$ cat src/rtl/beat_pkg.sv
// Shared definitions for the SSEM beat sequencer: default beat geometry,
// stage and run-state encodings.
package beat_pkg;

    localparam int DEF_WORD_BITS     = 32;
    localparam int DEF_BLACKOUT_BITS = 4;

    function automatic int beatLen(input int wordBits, input int blackoutBits);
        return wordBits + blackoutBits;
    endfunction

    localparam int DEF_BEAT_LEN = beatLen(DEF_WORD_BITS, DEF_BLACKOUT_BITS);
    localparam int DEF_DIGIT_W  = $clog2(DEF_BEAT_LEN);

    typedef enum logic [1:0] {
        SCAN1   = 2'd0,
        ACTION1 = 2'd1,
        SCAN2   = 2'd2,
        ACTION2 = 2'd3
    } stage_t;

    typedef enum logic [1:0] {
        STOPPED = 2'd0,
        RUNNING = 2'd1,
        SINGLE  = 2'd2
    } run_t;

endpackage

$ cat src/rtl/beat_sequencer_if.sv
// Control-panel and waveform bundle of the beat sequencer. The master side is
// the operator/staticisor, the slave side is the sequencer itself.
interface beat_sequencer_if
    import beat_pkg::*;
#(
    parameter int DIGIT_W = DEF_DIGIT_W
);

    logic               w_RUN_SWITCH;
    logic               w_KC;
    logic               w_STOP_INSTR;
    logic [DIGIT_W-1:0] w_DIGIT;
    logic               w_BLACKOUT;
    logic [1:0]         w_STAGE;
    logic               w_PARA_ACTION_WF;
    logic               w_ACTION_PARA_WF;
    logic               w_INSTR_GATE;
    logic               w_ACTION_TRIGGER;
    logic               w_RUNNING;

    modport master (
        output w_RUN_SWITCH, w_KC, w_STOP_INSTR,
        input  w_DIGIT, w_BLACKOUT, w_STAGE, w_PARA_ACTION_WF, w_ACTION_PARA_WF,
               w_INSTR_GATE, w_ACTION_TRIGGER, w_RUNNING
    );

    modport slave (
        input  w_RUN_SWITCH, w_KC, w_STOP_INSTR,
        output w_DIGIT, w_BLACKOUT, w_STAGE, w_PARA_ACTION_WF, w_ACTION_PARA_WF,
               w_INSTR_GATE, w_ACTION_TRIGGER, w_RUNNING
    );

endinterface

$ cat src/rtl/digit_counter.sv
// Free-running modulo-BEAT_LEN digit counter; flags the blackout digits and
// the last digit of the beat (the beat boundary).
module digit_counter
    import beat_pkg::*;
#(
    parameter  int WORD_BITS     = DEF_WORD_BITS,
    parameter  int BLACKOUT_BITS = DEF_BLACKOUT_BITS,
    localparam int BEAT_LEN      = beatLen(WORD_BITS, BLACKOUT_BITS),
    localparam int DIGIT_W       = $clog2(BEAT_LEN)
) (
    input  logic               clk,
    input  logic               rst,
    output logic [DIGIT_W-1:0] o_digit,
    output logic               o_blackout,
    output logic               o_boundary
);

    logic [DIGIT_W-1:0] r_count;
    logic               w_atEnd;

    assign w_atEnd = (r_count == DIGIT_W'(BEAT_LEN - 1));

    always_ff @(posedge clk or posedge rst) begin
        if (rst) begin
            r_count <= '0;
        end else if (w_atEnd) begin
            r_count <= '0;
        end else begin
            r_count <= r_count + DIGIT_W'(1);
        end
    end

    assign o_digit    = r_count;
    assign o_blackout = (r_count >= DIGIT_W'(WORD_BITS));
    assign o_boundary = w_atEnd;

endmodule

$ cat src/rtl/beat_sequencer.sv
// SSEM master timing: steps each instruction through SCAN1/ACTION1/SCAN2/ACTION2,
// handles stop/run, single-shot (KC) and halting on a decoded STOP instruction.
module beat_sequencer
    import beat_pkg::*;
#(
    parameter int WORD_BITS     = DEF_WORD_BITS,
    parameter int BLACKOUT_BITS = DEF_BLACKOUT_BITS
) (
    input  logic            w_CLK,
    input  logic            w_RST,
    beat_sequencer_if.slave bus
);

    localparam int BEAT_LEN = beatLen(WORD_BITS, BLACKOUT_BITS);
    localparam int DIGIT_W  = $clog2(BEAT_LEN);

    logic [DIGIT_W-1:0] w_digit;
    logic               w_blackout;
    logic               w_boundary;

    run_t   r_state, w_stateNext;
    stage_t r_stage, w_stageNext;
    logic   r_halt, w_haltNext;
    logic   r_pend, w_pendNext;
    logic   r_kcPrev;
    logic   w_kcRise;
    logic   w_instrEnd;

    digit_counter #(
        .WORD_BITS     (WORD_BITS),
        .BLACKOUT_BITS (BLACKOUT_BITS)
    ) u_digitCounter (
        .clk        (w_CLK),
        .rst        (w_RST),
        .o_digit    (w_digit),
        .o_blackout (w_blackout),
        .o_boundary (w_boundary)
    );

    assign w_kcRise   = bus.w_KC & ~r_kcPrev;
    assign w_instrEnd = w_boundary && (r_stage == ACTION2) && (r_state != STOPPED);

    always_ff @(posedge w_CLK or posedge w_RST) begin
        if (w_RST) begin
            r_state  <= STOPPED;
            r_stage  <= SCAN1;
            r_halt   <= 1'b1;
            r_pend   <= 1'b0;
            r_kcPrev <= 1'b0;
        end else begin
            r_state  <= w_stateNext;
            r_stage  <= w_stageNext;
            r_halt   <= w_haltNext;
            r_pend   <= w_pendNext;
            r_kcPrev <= bus.w_KC;
        end
    end

    // Run state and stage only move at the beat boundary; an instruction always completes.
    always_comb begin
        w_stateNext = r_state;
        w_stageNext = r_stage;
        w_haltNext  = r_halt;
        w_pendNext  = r_pend;

        case (r_state)
            STOPPED: begin
                w_stageNext = SCAN1;
                if (w_boundary) begin
                    if (bus.w_RUN_SWITCH && !r_halt) begin
                        w_stateNext = RUNNING;
                    end else if (r_pend) begin
                        w_stateNext = SINGLE;
                    end
                end
            end
            RUNNING: begin
                if (w_boundary) begin
                    w_stageNext = stage_t'(r_stage + 2'd1);
                    if (w_instrEnd && (bus.w_STOP_INSTR || !bus.w_RUN_SWITCH)) begin
                        w_stateNext = STOPPED;
                    end
                end
            end
            SINGLE: begin
                if (w_boundary) begin
                    w_stageNext = stage_t'(r_stage + 2'd1);
                    if (w_instrEnd) begin
                        w_stateNext = STOPPED;
                    end
                end
            end
            default: begin
                w_stateNext = STOPPED;
                w_stageNext = SCAN1;
            end
        endcase

        // Switch low wins over a simultaneous STOP, so the operator can always restart.
        if (w_instrEnd && bus.w_STOP_INSTR) begin
            w_haltNext = 1'b1;
        end
        if (!bus.w_RUN_SWITCH) begin
            w_haltNext = 1'b0;
        end

        if (w_kcRise && (r_state == STOPPED) && !bus.w_RUN_SWITCH) begin
            w_pendNext = 1'b1;
        end
        if ((r_state == STOPPED) && (w_stateNext == SINGLE)) begin
            w_pendNext = 1'b0;
        end
    end

    assign bus.w_DIGIT          = w_digit;
    assign bus.w_BLACKOUT       = w_blackout;
    assign bus.w_STAGE          = r_stage;
    assign bus.w_PARA_ACTION_WF = (r_stage == SCAN1) || (r_stage == SCAN2);
    assign bus.w_ACTION_PARA_WF = !((r_stage == SCAN1) || (r_stage == SCAN2));
    assign bus.w_INSTR_GATE     = !((r_stage == ACTION1) && !w_blackout);
    assign bus.w_ACTION_TRIGGER = w_boundary && (r_state != STOPPED) &&
                                  ((r_stage == SCAN1) || (r_stage == SCAN2));
    assign bus.w_RUNNING        = (r_state != STOPPED);

endmodule

$ cat src/flat_wrapper.sv
// flat-port wrapper written by rule: the top's interface ports become plain ports
module beat_sequencer_flat import beat_pkg::*;
#(
    parameter int WORD_BITS     = DEF_WORD_BITS,
    parameter int BLACKOUT_BITS = DEF_BLACKOUT_BITS
)
  (w_CLK, w_RST, bus_w_RUN_SWITCH, bus_w_KC, bus_w_STOP_INSTR, bus_w_DIGIT, bus_w_BLACKOUT, bus_w_STAGE, bus_w_PARA_ACTION_WF, bus_w_ACTION_PARA_WF, bus_w_INSTR_GATE, bus_w_ACTION_TRIGGER, bus_w_RUNNING);
  beat_sequencer_if bus_i ();
  input  logic w_CLK;
  input  logic w_RST;
  input wire logic [$bits(bus_i.w_RUN_SWITCH)-1:0] bus_w_RUN_SWITCH;
  input wire logic [$bits(bus_i.w_KC)-1:0] bus_w_KC;
  input wire logic [$bits(bus_i.w_STOP_INSTR)-1:0] bus_w_STOP_INSTR;
  output wire logic [$bits(bus_i.w_DIGIT)-1:0] bus_w_DIGIT;
  output wire logic [$bits(bus_i.w_BLACKOUT)-1:0] bus_w_BLACKOUT;
  output wire logic [$bits(bus_i.w_STAGE)-1:0] bus_w_STAGE;
  output wire logic [$bits(bus_i.w_PARA_ACTION_WF)-1:0] bus_w_PARA_ACTION_WF;
  output wire logic [$bits(bus_i.w_ACTION_PARA_WF)-1:0] bus_w_ACTION_PARA_WF;
  output wire logic [$bits(bus_i.w_INSTR_GATE)-1:0] bus_w_INSTR_GATE;
  output wire logic [$bits(bus_i.w_ACTION_TRIGGER)-1:0] bus_w_ACTION_TRIGGER;
  output wire logic [$bits(bus_i.w_RUNNING)-1:0] bus_w_RUNNING;
  assign bus_i.w_RUN_SWITCH = bus_w_RUN_SWITCH;
  assign bus_i.w_KC = bus_w_KC;
  assign bus_i.w_STOP_INSTR = bus_w_STOP_INSTR;
  assign bus_w_DIGIT = bus_i.w_DIGIT;
  assign bus_w_BLACKOUT = bus_i.w_BLACKOUT;
  assign bus_w_STAGE = bus_i.w_STAGE;
  assign bus_w_PARA_ACTION_WF = bus_i.w_PARA_ACTION_WF;
  assign bus_w_ACTION_PARA_WF = bus_i.w_ACTION_PARA_WF;
  assign bus_w_INSTR_GATE = bus_i.w_INSTR_GATE;
  assign bus_w_ACTION_TRIGGER = bus_i.w_ACTION_TRIGGER;
  assign bus_w_RUNNING = bus_i.w_RUNNING;
  beat_sequencer #(.WORD_BITS(WORD_BITS), .BLACKOUT_BITS(BLACKOUT_BITS)) u_core (.w_CLK(w_CLK), .w_RST(w_RST), .bus(bus_i));
endmodule
$ cat config.mk
export PLATFORM = asap7
export DESIGN_NAME = beat_sequencer_flat
export DESIGN_NICKNAME = d
export VERILOG_FILES = /design/src/rtl/beat_pkg.sv /design/src/rtl/beat_sequencer_if.sv /design/src/rtl/digit_counter.sv /design/src/rtl/beat_sequencer.sv /design/src/flat_wrapper.sv
export SDC_FILE = /design/constraint.sdc
export NUM_CORES = 1
export LEC_CHECK = 0
export ABC_CLOCK_PERIOD_IN_PS = 830
export BUFFER_PORTS_ARGS = -buffer_cell BUFx2_ASAP7_75t_R
export CORE_MARGIN = 1.2
export CORE_UTILIZATION = 45
export CORNER = WC
export CTS_BUF_LIST = BUFx16f_ASAP7_75t_R
export DETAILED_ROUTE_END_ITERATION = 8
export GPL_ROUTABILITY_DRIVEN = 0
export PLACE_DENSITY = 0.7
export SYNTH_ARGS = -nofsm -noshare
export SYNTH_HDL_FRONTEND = slang
export SYNTH_SLANG_ARGS = --single-unit
export TNS_END_PERCENT = 20
$ cat constraint.sdc
# times in ps, capacitances in fF
create_clock -name w_CLK -period 830 [get_ports w_CLK]
set_input_delay 124.5 -clock w_CLK [delete_from_list [all_inputs] [get_ports w_CLK]]
set_output_delay 124.5 -clock w_CLK [all_outputs]
set_load 10 [all_outputs]
$ cat asap7_excerpts/config.mk
# Some lines of asap7/config.mk
# The design's config.mk overrides what is set with ?=.
export DONT_USE_CELLS          = *x1p*_ASAP7* *xp*_ASAP7*
export DONT_USE_CELLS          += SDF* ICG*
export PLACE_DENSITY ?= 0.60
export MIN_ROUTING_LAYER       ?= M2
export MIN_CLK_ROUTING_LAYER   ?= M4
export MAX_ROUTING_LAYER       ?= M7
$ cat asap7_excerpts/tech.lef
# Some lines of asap7/lef/asap7_tech_1x_201209.lef
LAYER M1
  TYPE ROUTING ;
  DIRECTION VERTICAL ;
  PITCH 0.036 ;
  WIDTH 0.018 ;
END M1
LAYER M2
  TYPE ROUTING ;
  DIRECTION HORIZONTAL ;
  WIDTH 0.018 ;
  PITCH 0.045 0.036 ;
END M2
LAYER M3
  TYPE ROUTING ;
  DIRECTION VERTICAL ;
  PITCH 0.036 ;
  WIDTH 0.018 ;
END M3
LAYER M4
  TYPE ROUTING ;
  DIRECTION HORIZONTAL ;
  PITCH 0.048 ;
  WIDTH 0.024 ;
END M4
LAYER M5
  TYPE ROUTING ;
  DIRECTION VERTICAL ;
  PITCH 0.048 ;
  WIDTH 0.024 ;
END M5
LAYER M6
  TYPE ROUTING ;
  DIRECTION HORIZONTAL ;
  PITCH 0.064 ;
  WIDTH 0.032 ;
END M6
LAYER M7
  TYPE ROUTING ;
  DIRECTION VERTICAL ;
  PITCH 0.064 ;
  WIDTH 0.032 ;
  TYPE ROUTING ;
  DIRECTION VERTICAL ;
END M7
# Some lines of asap7/lef/asap7sc7p5t_28_R_1x_220121a.lef
SITE asap7sc7p5t
  CLASS CORE ;
  SIZE 0.054 BY 0.270 ;
END asap7sc7p5t
$ cat asap7_excerpts/setRC.tcl
# Some lines of asap7/setRC.tcl
# Resistance in kohm and capacitance in fF, per um of wire. Final timing uses extracted values instead.
set_layer_rc -layer M2 -resistance 4.62311E-02 -capacitance 1.84542E-01
set_layer_rc -layer M3 -resistance 3.63251E-02 -capacitance 1.53955E-01
set_layer_rc -layer M4 -resistance 2.03083E-02 -capacitance 1.89434E-01
set_layer_rc -layer M5 -resistance 1.93005E-02 -capacitance 1.71593E-01
set_layer_rc -layer M6 -resistance 1.18619E-02 -capacitance 1.76146E-01
set_layer_rc -layer M7 -resistance 1.25311E-02 -capacitance 1.47030E-01
set_wire_rc -signal -resistance 3.23151E-02 -capacitance 1.73323E-01
set_wire_rc -clock -resistance 5.13971E-02 -capacitance 1.44549E-01
$ cat asap7_excerpts/cells.lib
/* Excerpt of the cell library that the flow read, with its values unchanged. Cells: for some kinds
   of gate, the type with the most instances after synthesis (run 1). It also covers part of the
   worst setup path after synthesis (run 1). Delay tables are given for some arcs of that path.
   Where several tables fit an arc's edges, the slowest sets its delay; tables that set no delay on
   this path are left out. Further tables are examples, with their first few index points only. All
   files have the units and conditions of the first. Everything else is left out. */
/* asap7/lib/NLDM/asap7sc7p5t_AO_RVT_SS_nldm_211120.lib.gz */
library (asap7sc7p5t_AO_RVT_SS_nldm_211120) {
  delay_model : table_lookup;
  capacitive_load_unit (1,ff);
  leakage_power_unit : "1pW";
  time_unit : "1ps";
  voltage_unit : "1V";
  nom_temperature : 100;
  nom_voltage : 0.63;
  operating_conditions (PVT_0P63V_100C) {
    process : 1;
    temperature : 100;
    voltage : 0.63;
  }
  lu_table_template (delay_template_7x7_x1) {
    variable_1 : input_net_transition;
    variable_2 : total_output_net_capacitance;
  }
  cell (AOI211x1_ASAP7_75t_R) {
    area : 0.17496;
    pin (Y) {
      direction : output;
      function : "(!A1 * !B * !C) + (!A2 * !B * !C)";
      timing () {
        related_pin : "C";
        timing_sense : negative_unate;
        timing_type : combinational;
        when : "(!A1 * A2 * !B)";
        cell_rise (delay_template_7x7_x1) {
          index_1 ("5, 10, 20, 40, 80, 160, 320");
          index_2 ("0.72, 1.44, 2.88, 5.76, 11.52, 23.04, 46.08");
          values ( \
            "18.44, 25.4368, 39.2039, 66.5385, 121.077, 230.048, 447.983", \
            "19.5575, 26.5941, 40.4108, 67.7548, 122.32, 231.309, 449.265", \
            "22.0572, 29.173, 43.0138, 70.5149, 125.024, 233.908, 451.874", \
            "27.0546, 34.8074, 48.6796, 75.9091, 130.547, 239.499, 457.272", \
            "33.493, 43.4256, 59.5061, 87.507, 141.88, 250.557, 467.945", \
            "41.3218, 53.7779, 75.1241, 109.48, 165.047, 273.77, 490.706", \
            "50.2251, 66.5081, 94.2845, 138.886, 208.732, 321.462, 537.31" \
          );
        }
      }
    }
    pin (A1) {
      direction : input;
      capacitance : 0.760731;
    }
    pin (A2) {
      direction : input;
      capacitance : 0.842862;
    }
    pin (B) {
      direction : input;
      capacitance : 0.820116;
    }
    pin (C) {
      direction : input;
      capacitance : 0.904409;
    }
  }
}
/* asap7/lib/NLDM/asap7sc7p5t_INVBUF_RVT_SS_nldm_220122.lib.gz */
library (asap7sc7p5t_INVBUF_RVT_SS_nldm_211120) {
  lu_table_template (delay_template_7x7_x1) {
    variable_1 : input_net_transition;
    variable_2 : total_output_net_capacitance;
  }
  power_lut_template (power_template_7x7_x1) {
    variable_1 : input_transition_time;
    variable_2 : total_output_net_capacitance;
  }
  cell (INVx1_ASAP7_75t_R) {
    area : 0.04374;
    leakage_power () {
      value : 707.158;
    }
    pin (Y) {
      direction : output;
      function : "!A";
      timing () {
        related_pin : "A";
        timing_sense : negative_unate;
        timing_type : combinational;
        cell_fall (delay_template_7x7_x1) {
          index_1 ("5, 10, 20, 40, 80, 160, 320");
          index_2 ("0.72, 1.44, 2.88, 5.76, 11.52, 23.04, 46.08");
          values ( \
            "8.10077, 11.6397, 18.61, 32.5206, 60.4052, 116.053, 227.272", \
            "10.0385, 13.475, 20.5114, 34.4091, 62.2385, 117.783, 229.035", \
            "13.3213, 17.2632, 24.2587, 38.2193, 66.037, 121.527, 232.688", \
            "17.9629, 23.5335, 31.9242, 45.8725, 73.6283, 129.002, 240.03", \
            "24.2246, 32.2549, 44.0278, 61.344, 89.3587, 144.255, 254.776", \
            "32.7812, 43.8698, 60.0924, 84.6722, 119.795, 176.055, 286.655", \
            "43.8774, 59.4999, 82.2933, 116.631, 166.354, 236.966, 349.355" \
          );
        }
      }
      internal_power () {
        related_pin : "A";
        rise_power (power_template_7x7_x1) {
          index_1 ("5, 10");
          index_2 ("0.72, 1.44, 2.88");
          values ( \
            "0.0958784, 0.0973585, 0.0984107", \
            "0.0931376, 0.0952473, 0.0964876" \
          );
        }
      }
    }
    pin (A) {
      direction : input;
      capacitance : 0.578766;
    }
  }
}
/* asap7/lib/NLDM/asap7sc7p5t_SEQ_RVT_SS_nldm_220123.lib */
library (asap7sc7p5t_SEQ_RVT_SS_nldm_220123) {
  lu_table_template (delay_template_7x7) {
    variable_1 : input_net_transition;
    variable_2 : total_output_net_capacitance;
  }
  power_lut_template (passive_power_template_7x1) {
    variable_1 : input_transition_time;
  }
  cell (DFFASRHQNx1_ASAP7_75t_R) {
    area : 0.37908;
    leakage_power () {
      value : 4004.39;
    }
    pin (QN) {
      direction : output;
      function : "IQN";
      timing () {
        related_pin : "CLK";
        timing_sense : non_unate;
        timing_type : rising_edge;
        cell_rise (delay_template_7x7) {
          index_1 ("5, 10, 20, 40, 80, 160, 320");
          index_2 ("0.72, 1.44, 2.88, 5.76, 11.52, 23.04, 46.08");
          values ( \
            "75.4111, 83.5419, 97.0244, 119.339, 158.132, 232.379, 380.235", \
            "77.2531, 85.3986, 98.8772, 121.191, 159.987, 234.236, 382.081", \
            "80.9714, 89.1247, 102.605, 124.919, 163.711, 237.961, 385.814", \
            "87.9139, 96.0466, 109.524, 131.846, 170.7, 245.036, 392.446", \
            "98.813, 106.946, 120.426, 142.748, 181.592, 255.913, 403.476", \
            "114.235, 122.371, 135.837, 158.144, 196.988, 271.286, 418.959", \
            "135.732, 143.872, 157.338, 179.663, 218.5, 292.651, 440.443" \
          );
        }
      }
    }
    pin (CLK) {
      direction : input;
      capacitance : 0.433982;
      internal_power () {
        when : "(!D * !RESETN * !SETN * !QN)";
        rise_power (passive_power_template_7x1) {
          index_1 ("5, 10");
          values ( \
            "0.212268, 0.210696" \
          );
        }
      }
    }
    pin (D) {
      direction : input;
      capacitance : 0.527811;
    }
    pin (RESETN) {
      direction : input;
      capacitance : 0.704025;
    }
    pin (SETN) {
      direction : input;
      capacitance : 1.02641;
    }
    ff (IQN,IQNN) {
      clear : "!SETN";
      clocked_on : "CLK";
      next_state : "!D";
      preset : "!RESETN";
    }
  }
}
/* asap7/lib/NLDM/asap7sc7p5t_SIMPLE_RVT_SS_nldm_211120.lib.gz */
library (asap7sc7p5t_SIMPLE_RVT_SS_nldm_211120) {
  cell (AND2x2_ASAP7_75t_R) {
    area : 0.08748;
    leakage_power () {
      value : 2258.46;
    }
    pin (Y) {
      direction : output;
      function : "(A * B)";
    }
    pin (A) {
      direction : input;
      capacitance : 0.447496;
    }
    pin (B) {
      direction : input;
      capacitance : 0.490388;
    }
  }
  cell (XNOR2x2_ASAP7_75t_R) {
    area : 0.16038;
    leakage_power () {
      value : 3279.96;
    }
    pin (Y) {
      direction : output;
      function : "(A * B) + (!A * !B)";
    }
    pin (A) {
      direction : input;
      capacitance : 0.902191;
    }
    pin (B) {
      direction : input;
      capacitance : 0.858791;
    }
  }
}
== The excerpt's cells in the synthesized netlist (run 1) ==
{| class="wikitable"
|+ Instances and area
! library cell !! number !! area (µm²)
|-
| INVx1 || 14 || 0.612
|-
| DFFASRHQNx1 || 13 || 4.928
|-
| XNOR2x2 || 3 || 0.481
|-
| AND2x2 || 3 || 0.262
|-
| AOI211x1 || 1 || 0.175
|-
| other types (17) || 31 || 3.120
|-
| total || 65 || 9.579
|}

== Worst setup path after synthesis (run 1), arc by arc ==
OpenSTA, ideal clock, no wires.

* Path kind: register to output
* Clock arrival at the launching flip-flop: 0.0 ps

{| class="wikitable"
|+ Arc by arc
! library cell !! arc !! transitions !! slew at the input (ps) !! fanout !! load capacitance (fF) !! arc delay (ps) !! arrival at the output (ps)
|-
| DFFASRHQNx1 || CLK -> QN || rise -> rise || 0.0 || 5 || 12.54 || 162.8 || 162.8
|-
| INVx1 || A -> Y || rise -> fall || 192.1 || 4 || 12.31 || 133.2 || 296.0
|-
| AOI211x1 || C -> Y || fall -> rise || 155.8 || 1 || 10.00 || 149.2 || 445.2
|}

* Arrival: 445.2 ps
* Required time: 705.5 ps
* Path slack: 260.3 ps

==> flow_summary.json, run 1 <==
{
  "cpMaxStageDelayCell": "DFFASRHQNx1",
  "post-route-drc-count": 0,
  "rsz0062_at_grt": "false",
  "cts_root_buffer": "BUFx16f",
  "setup_viol": 0,
  "fin_crit_sh_pct": 60.8,
  "critPathBufInv": 1,
  "yosys.area_share.simple_pct": 18.7,
  "cts_setup_buffers": 0,
  "cts_buffer_depth": 2,
  "holdPathStages": 1,
  "ys_warn_count": 1,
  "combPwrFrac_pct": 6.7,
  "synth_flop_cell": "DFFASRHQNx1",
  "core_um2": 19.6,
  "syn_inst": 65,
  "fin_crit_ps": 504,
  "grt_pass1_wl_um": 283,
  "start_util_pct": 48.9,
  "synthArstFlopShare_pct": 100,
  "grt_overflow": 0,
  "clk_pin_slew_ps": 12,
  "status": "complete, no violations",
  "p_leak_nw": 151,
  "grt_usage_pct": 4.54,
  "grt_pass1_vias": 619,
  "cp_top_family": "simple AND/OR/NAND/NOR gates",
  "cap_viol_max_count": 0,
  "synthXorXnorAreaFrac_pct": 8.37,
  "reg2reg_slack_ps": 463,
  "cp.arrival_ps": 380,
  "cp-end-kind": "output pin",
  "portBuffers": 18,
  "first_pass_iters": 2,
  "yosysUniqueCellTypes": 22,
  "syn_to_final_growth_pct": 37.1,
  "slew_violations": 0,
  "start_kind": "flop",
  "final_cell_mix": "BUFx2, INVx1, DFFASRHQNx1, TIEHIx1",
  "core.rowCount": 16,
  "dr_wl_m4_um": 15,
  "internal_power_mw": 0.0308,
  "drt_wl_total_um": 161,
  "crit_path_max_incr_delay_ps": 111,
  "worstHoldPathType": "in -> reg",
  "cts_inserted_buffers": 3,
  "worst_slew_pin_slew_ps": 170,
  "relSlewSlack_pct": 46.8,
  "path_depth": 4,
  "die_area_um2": 49.2,
  "ys_ff_latch": 13,
  "worstPathRequired_ps": 706,
  "wl_m2_um": 65,
  "hpwl_um": 131,
  "nets": 102,
  "vias": 639,
  "clock_skew_ps": 1.31,
  "n_antenna_cell": 0,
  "clock_latency_ps": 48,
  "synth-adder-area-share_pct": 0,
  "cts_sinks": 13,
  "mostFrequentLayoutCell": "BUFx2",
  "synth_area_um2": 9.58,
  "ioPinCount": 19,
  "ff2ff_path_depth": 4,
  "tritoncts": "built",
  "hold_viol": 0,
  "dpl.cell_count": 124,
  "finalNonFillerCells": 128,
  "ant_nets": 0,
  "total_power_mw": 0.0393,
  "n_fill_cell": 112,
  "post_drt_wl_per_cell_um": 1.26,
  "p_sw_share_pct": 21.1,
  "avgViaCountPerCell": 4.99,
  "drt_iter0_markers": 5,
  "grt_max_degree": 14,
  "clockPowerShare_pct": 66.1,
  "fp.dieW_um": 7.01,
  "synth_comb_area_leader": "simple AND/OR/NAND/NOR gates",
  "synth_area_per_cell_um2": 0.147,
  "peakVddDrop_uv": 2220,
  "cp_max_fo": 5,
  "seqPwrFrac_pct": 27.1,
  "routed-wl-m3_um": 72,
  "hold_buffers": 0,
  "power_density_mw_per_mm2": 2990,
  "p_sw_mw": 0.00829,
  "layout-drive-gt1-share_pct": 34.4,
  "hold_ws_ps": 81.4,
  "fp.dieH_um": 7.01,
  "ctsHtreeMaxLevel": 1,
  "cp_cell_sequence": "OR2x2 -> OR3x1 -> AOI211x1 -> BUFx2",
  "post_cts_resized": 0,
  "utilization_pct": 67.0,
  "fin_setup_tns_ps": 0,
  "synth-seq-area-share_pct": 51.4,
  "critPathKind": "reg -> out",
  "synth-compound-area-share_pct": 12.3,
  "fmax_mhz": 1980
}
==> power by group through the flow <==
| stage | Combinational [mW] | Sequential, mW | Clock (mW) |
|---|---|---|---|
| global route | 0.00281 | 0.0107 | 0.0266 |
| floorplan | 0.00207 | 0.0108 | 0 |
| detailed placement | 0.00262 | 0.0108 | 0 |
| finish | 0.00265 | 0.0107 | 0.0260 |
| global placement | 0.00262 | 0.0108 | 0 |
| CTS | 0.00264 | 0.0107 | 0.0260 |
==> synth_stat cells, drive strengths merged, types with 2 or more instances <==
cell       count  area [um^2]
AND2           3        0.262
AND3           2        0.175
AO21           2        0.175
AOI21          2        0.233
BUF            3        0.219
DFFASRHQN     13         4.93
INV           14        0.612
NAND2          3        0.262
NOR2           2        0.175
OAI21          2        0.233
OR2            2        0.175
OR3            3        0.262
OR4            2        0.204
XNOR2          3        0.481
XOR2           2        0.321
==> per-layer routing <==
metal	global-route usage, %	part of all wire, %
M3	8.04	45
M5	1.98	4.3
M7	0	0
M2	9.44	40
M6	0	0
M4	3.11	9.3
==> state kept, by name, summed over array words and instances (netlist names) <==
| name | count |
|---|---|
| u_core.bus.w_STAGE | 2 |
| u_core.r_kcPrev | 1 |
| u_core.r_pend | 1 |
| u_core.r_state | 2 |
| u_core.u_digitCounter.o_digit | 6 |
| u_core.r_halt | 1 |
==> cell type report <==
class / count / area (um^2) / share of cell area, %
sequential: 13 / 4.93 / 37.5
multi-input combinational: 34 / 3.78 / 28.7
timing repair buffer: 18 / 1.31 / 9.99
clock buffer: 3 / 0.962 / 7.33
tap: 32 / 0.933 / 7.10
inverter: 14 / 0.612 / 4.66
tie: 13 / 0.569 / 4.33
clock inverter: 1 / 0.0437 / 0.333
==> final timing paths <==
kind,start,end
worst max-delay path,u_core.u_digitCounter.o_digit[0],bus_w_ACTION_TRIGGER
worst min-delay path,bus_w_KC,u_core.r_kcPrev
worst max register to register,u_core.u_digitCounter.o_digit[0],u_core.r_state[0]
worst min register to register,u_core.u_digitCounter.o_digit[0],u_core.u_digitCounter.o_digit[0]
max in group asynchronous,w_RST,u_core.r_halt
min in group asynchronous,w_RST,u_core.u_digitCounter.o_digit[0]
==> per-stage QoR <==
| step | setup WS, ps | instance area (um^2) |
|---|---|---|
| 3_3_place_gp | 386 | 12.1 |
| 2_1_floorplan | 260 | 10.1 |
| 3_5_place_dp | 381 | 12.1 |
| 5_1_grt | 312 | 13.1 |
| 6_report | 326 | 13.1 |
| 4_1_cts | 326 | 13.1 |
==> kinds of logic (layout without fill, tap and decap cells) <==
group                  Yosys count  after routing
flip-flops                      13             13
other                            1             13
AO/OA/AOI/OAI                   10             10
XOR/XNOR                         5              5
AND/OR/NAND/NOR                 19             19
buffers and inverters           17             36
(Power assumes the default switching activity.)
==> run 2, diff against run 1 <==
Settings changed: ABC_CLOCK_PERIOD_IN_PS 830 to 480.
Clock period 830 ps to 480 ps, I/O delays scaled along.
==> run 2 against run 1 <==
- first-iteration DRC count grew to 7.8 times the previous value
- clock skew grew 0.22 ps
- critical path type unchanged
- die area is the same
- sequential cell count is the same
- clock power grew 72%
- critical endpoint unchanged
- highest routed layer unchanged
==> flow_summary.json, run 2 (same netlist as run 1, synthesis figures left out) <==
{
  "layout-drive-gt1-share_pct": 35.4,
  "worstPathRequired_ps": 408,
  "grt_overflow": 0,
  "drt_wl_total_um": 154,
  "cts_sinks": 13,
  "cp-end-kind": "output pin",
  "dr_wl_m4_um": 12,
  "portBuffers": 18,
  "grt_max_degree": 14,
  "ctsHtreeMaxLevel": 1,
  "core.rowCount": 16,
  "n_fill_cell": 105,
  "register_area_um2": 4.93,
  "setup_viol": 0,
  "placed_cell_area_um2": 12.1,
  "ant_nets": 0,
  "fmax_mhz": 2220,
  "syn_to_final_growth_pct": 37.3,
  "rsz0062_at_grt": "false",
  "slew_violations": 0,
  "largest_reg_flops": 6,
  "grt_pass1_wl_um": 266,
  "status": "complete, no violations",
  "vias": 613,
  "cp.arrival_ps": 378,
  "fin_crit_sh_pct": 93.7,
  "post_drt_wl_per_cell_um": 1.20,
  "start_kind": "flop",
  "mostFrequentLayoutCell": "BUFx2",
  "grt_usage_pct": 4.29,
  "final_cell_mix": "BUFx2, INVx1, DFFASRHQNx1, TIEHIx1",
  "cp_max_fo": 5,
  "post_cts_resized": 0,
  "multiInputGateArea_um2": 3.78,
  "top_layer_used": "M5",
  "design_area_um2": 13.2,
  "n_antenna_cell": 0,
  "cts_buffer_depth": 2,
  "tritoncts": "built",
  "power_density_mw_per_mm2": 5140,
  "worst_slew_pin_slew_ps": 178,
  "routed-wl-m3_um": 69,
  "cap_viol_max_count": 0,
  "ioPinCount": 19,
  "p_leak_nw": 152,
  "clock_skew_ps": 1.52,
  "avgViaCountPerCell": 4.79,
  "cts_setup_buffers": 0,
  "cts_inserted_buffers": 3,
  "worstHoldPathType": "in -> reg",
  "nets": 102,
  "drt_iter0_markers": 39,
  "clk_pin_slew_ps": 12,
  "hold_buffers": 0,
  "hpwl_um": 123,
  "relSlewSlack_pct": 44.3,
  "wl_m2_um": 64,
  "grt_pass1_vias": 627,
  "fp.dieW_um": 7.01,
  "clock_latency_ps": 48,
  "core_um2": 19.6,
  "first_pass_iters": 3,
  "fin_setup_tns_ps": 0,
  "fin_crit_ps": 450,
  "post-route-drc-count": 0,
  "hold_viol": 0,
  "fp.dieH_um": 7.01,
  "start_util_pct": 48.9,
  "die_area_um2": 49.2,
  "critPathKind": "reg -> out",
  "peakVddDrop_uv": 2460,
  "cts_root_buffer": "BUFx16f"
}
-- run 2: area by class of cell --
class                   instances  area share (%)
well taps                      32            7.10
clock inverters                 1           0.333
tie cells                      13            4.32
repair buffers                 18            9.98
inverters                      14            4.77
multi-input cells              34            28.7
flip-flops and latches         13            37.5
clock buffers                   3            7.32
-- run 2: per-stage QoR --
stage / util, % / instances / setup WS, ps / hold WS, ps / total power [mW]
floorplan: - / 77 / 16.7 / 53.1 / 0.0221
global placement: 62.0 / 124 / 85.8 / 81.1 / 0.0231
detailed placement: 62.0 / 124 / 82.9 / 81.2 / 0.0231
CTS: 67.1 / 128 / 29.3 / 28.7 / 0.0681
global route: 67.1 / 128 / 17.8 / 27.8 / 0.0695
finish: 67.1 / 128 / 30.0 / 29.2 / 0.0676
-- run 2: worst max-delay path, stage by stage (launching register included) --
cell and delay (ps):
DFFASRHQNx1 110, OR2x2 54, OR3x1 70, AOI211x1 29, BUFx2 65
-- run 2: per-layer routing --
layer  GRT usage [%]  vias up
M1                 -      254
M2              8.99      326
M3              7.65       23
M4              2.69       10
M5              1.98        0
M6                 0        0
M7                 0        -
-- run 2: final timing paths --
path | cells after the start | slack [ps] | from | to
worst max-delay path | 4 | 30 | u_core.u_digitCounter.o_digit[0] | bus_w_ACTION_TRIGGER
worst min-delay path | 1 | 29 | bus_w_KC | u_core.r_kcPrev
worst max register to register | 4 | 113 | u_core.u_digitCounter.o_digit[0] | u_core.r_state[0]
worst min register to register | 0 | 90 | u_core.u_digitCounter.o_digit[0] | u_core.u_digitCounter.o_digit[0]
max in group asynchronous | 2 | 328 | w_RST | u_core.r_halt
min in group asynchronous | 2 | 71 | w_RST | u_core.u_digitCounter.o_digit[3]
-- run 2: where the power goes --
| part | leakage, nW | switching [mW] | internal, mW |
|---|---|---|---|
| combinational | 101 | 0.00294 | 0.00145 |
| clock | 21.6 | 0.0107 | 0.0340 |
| sequential | 29.5 | 0.000496 | 0.0179 |
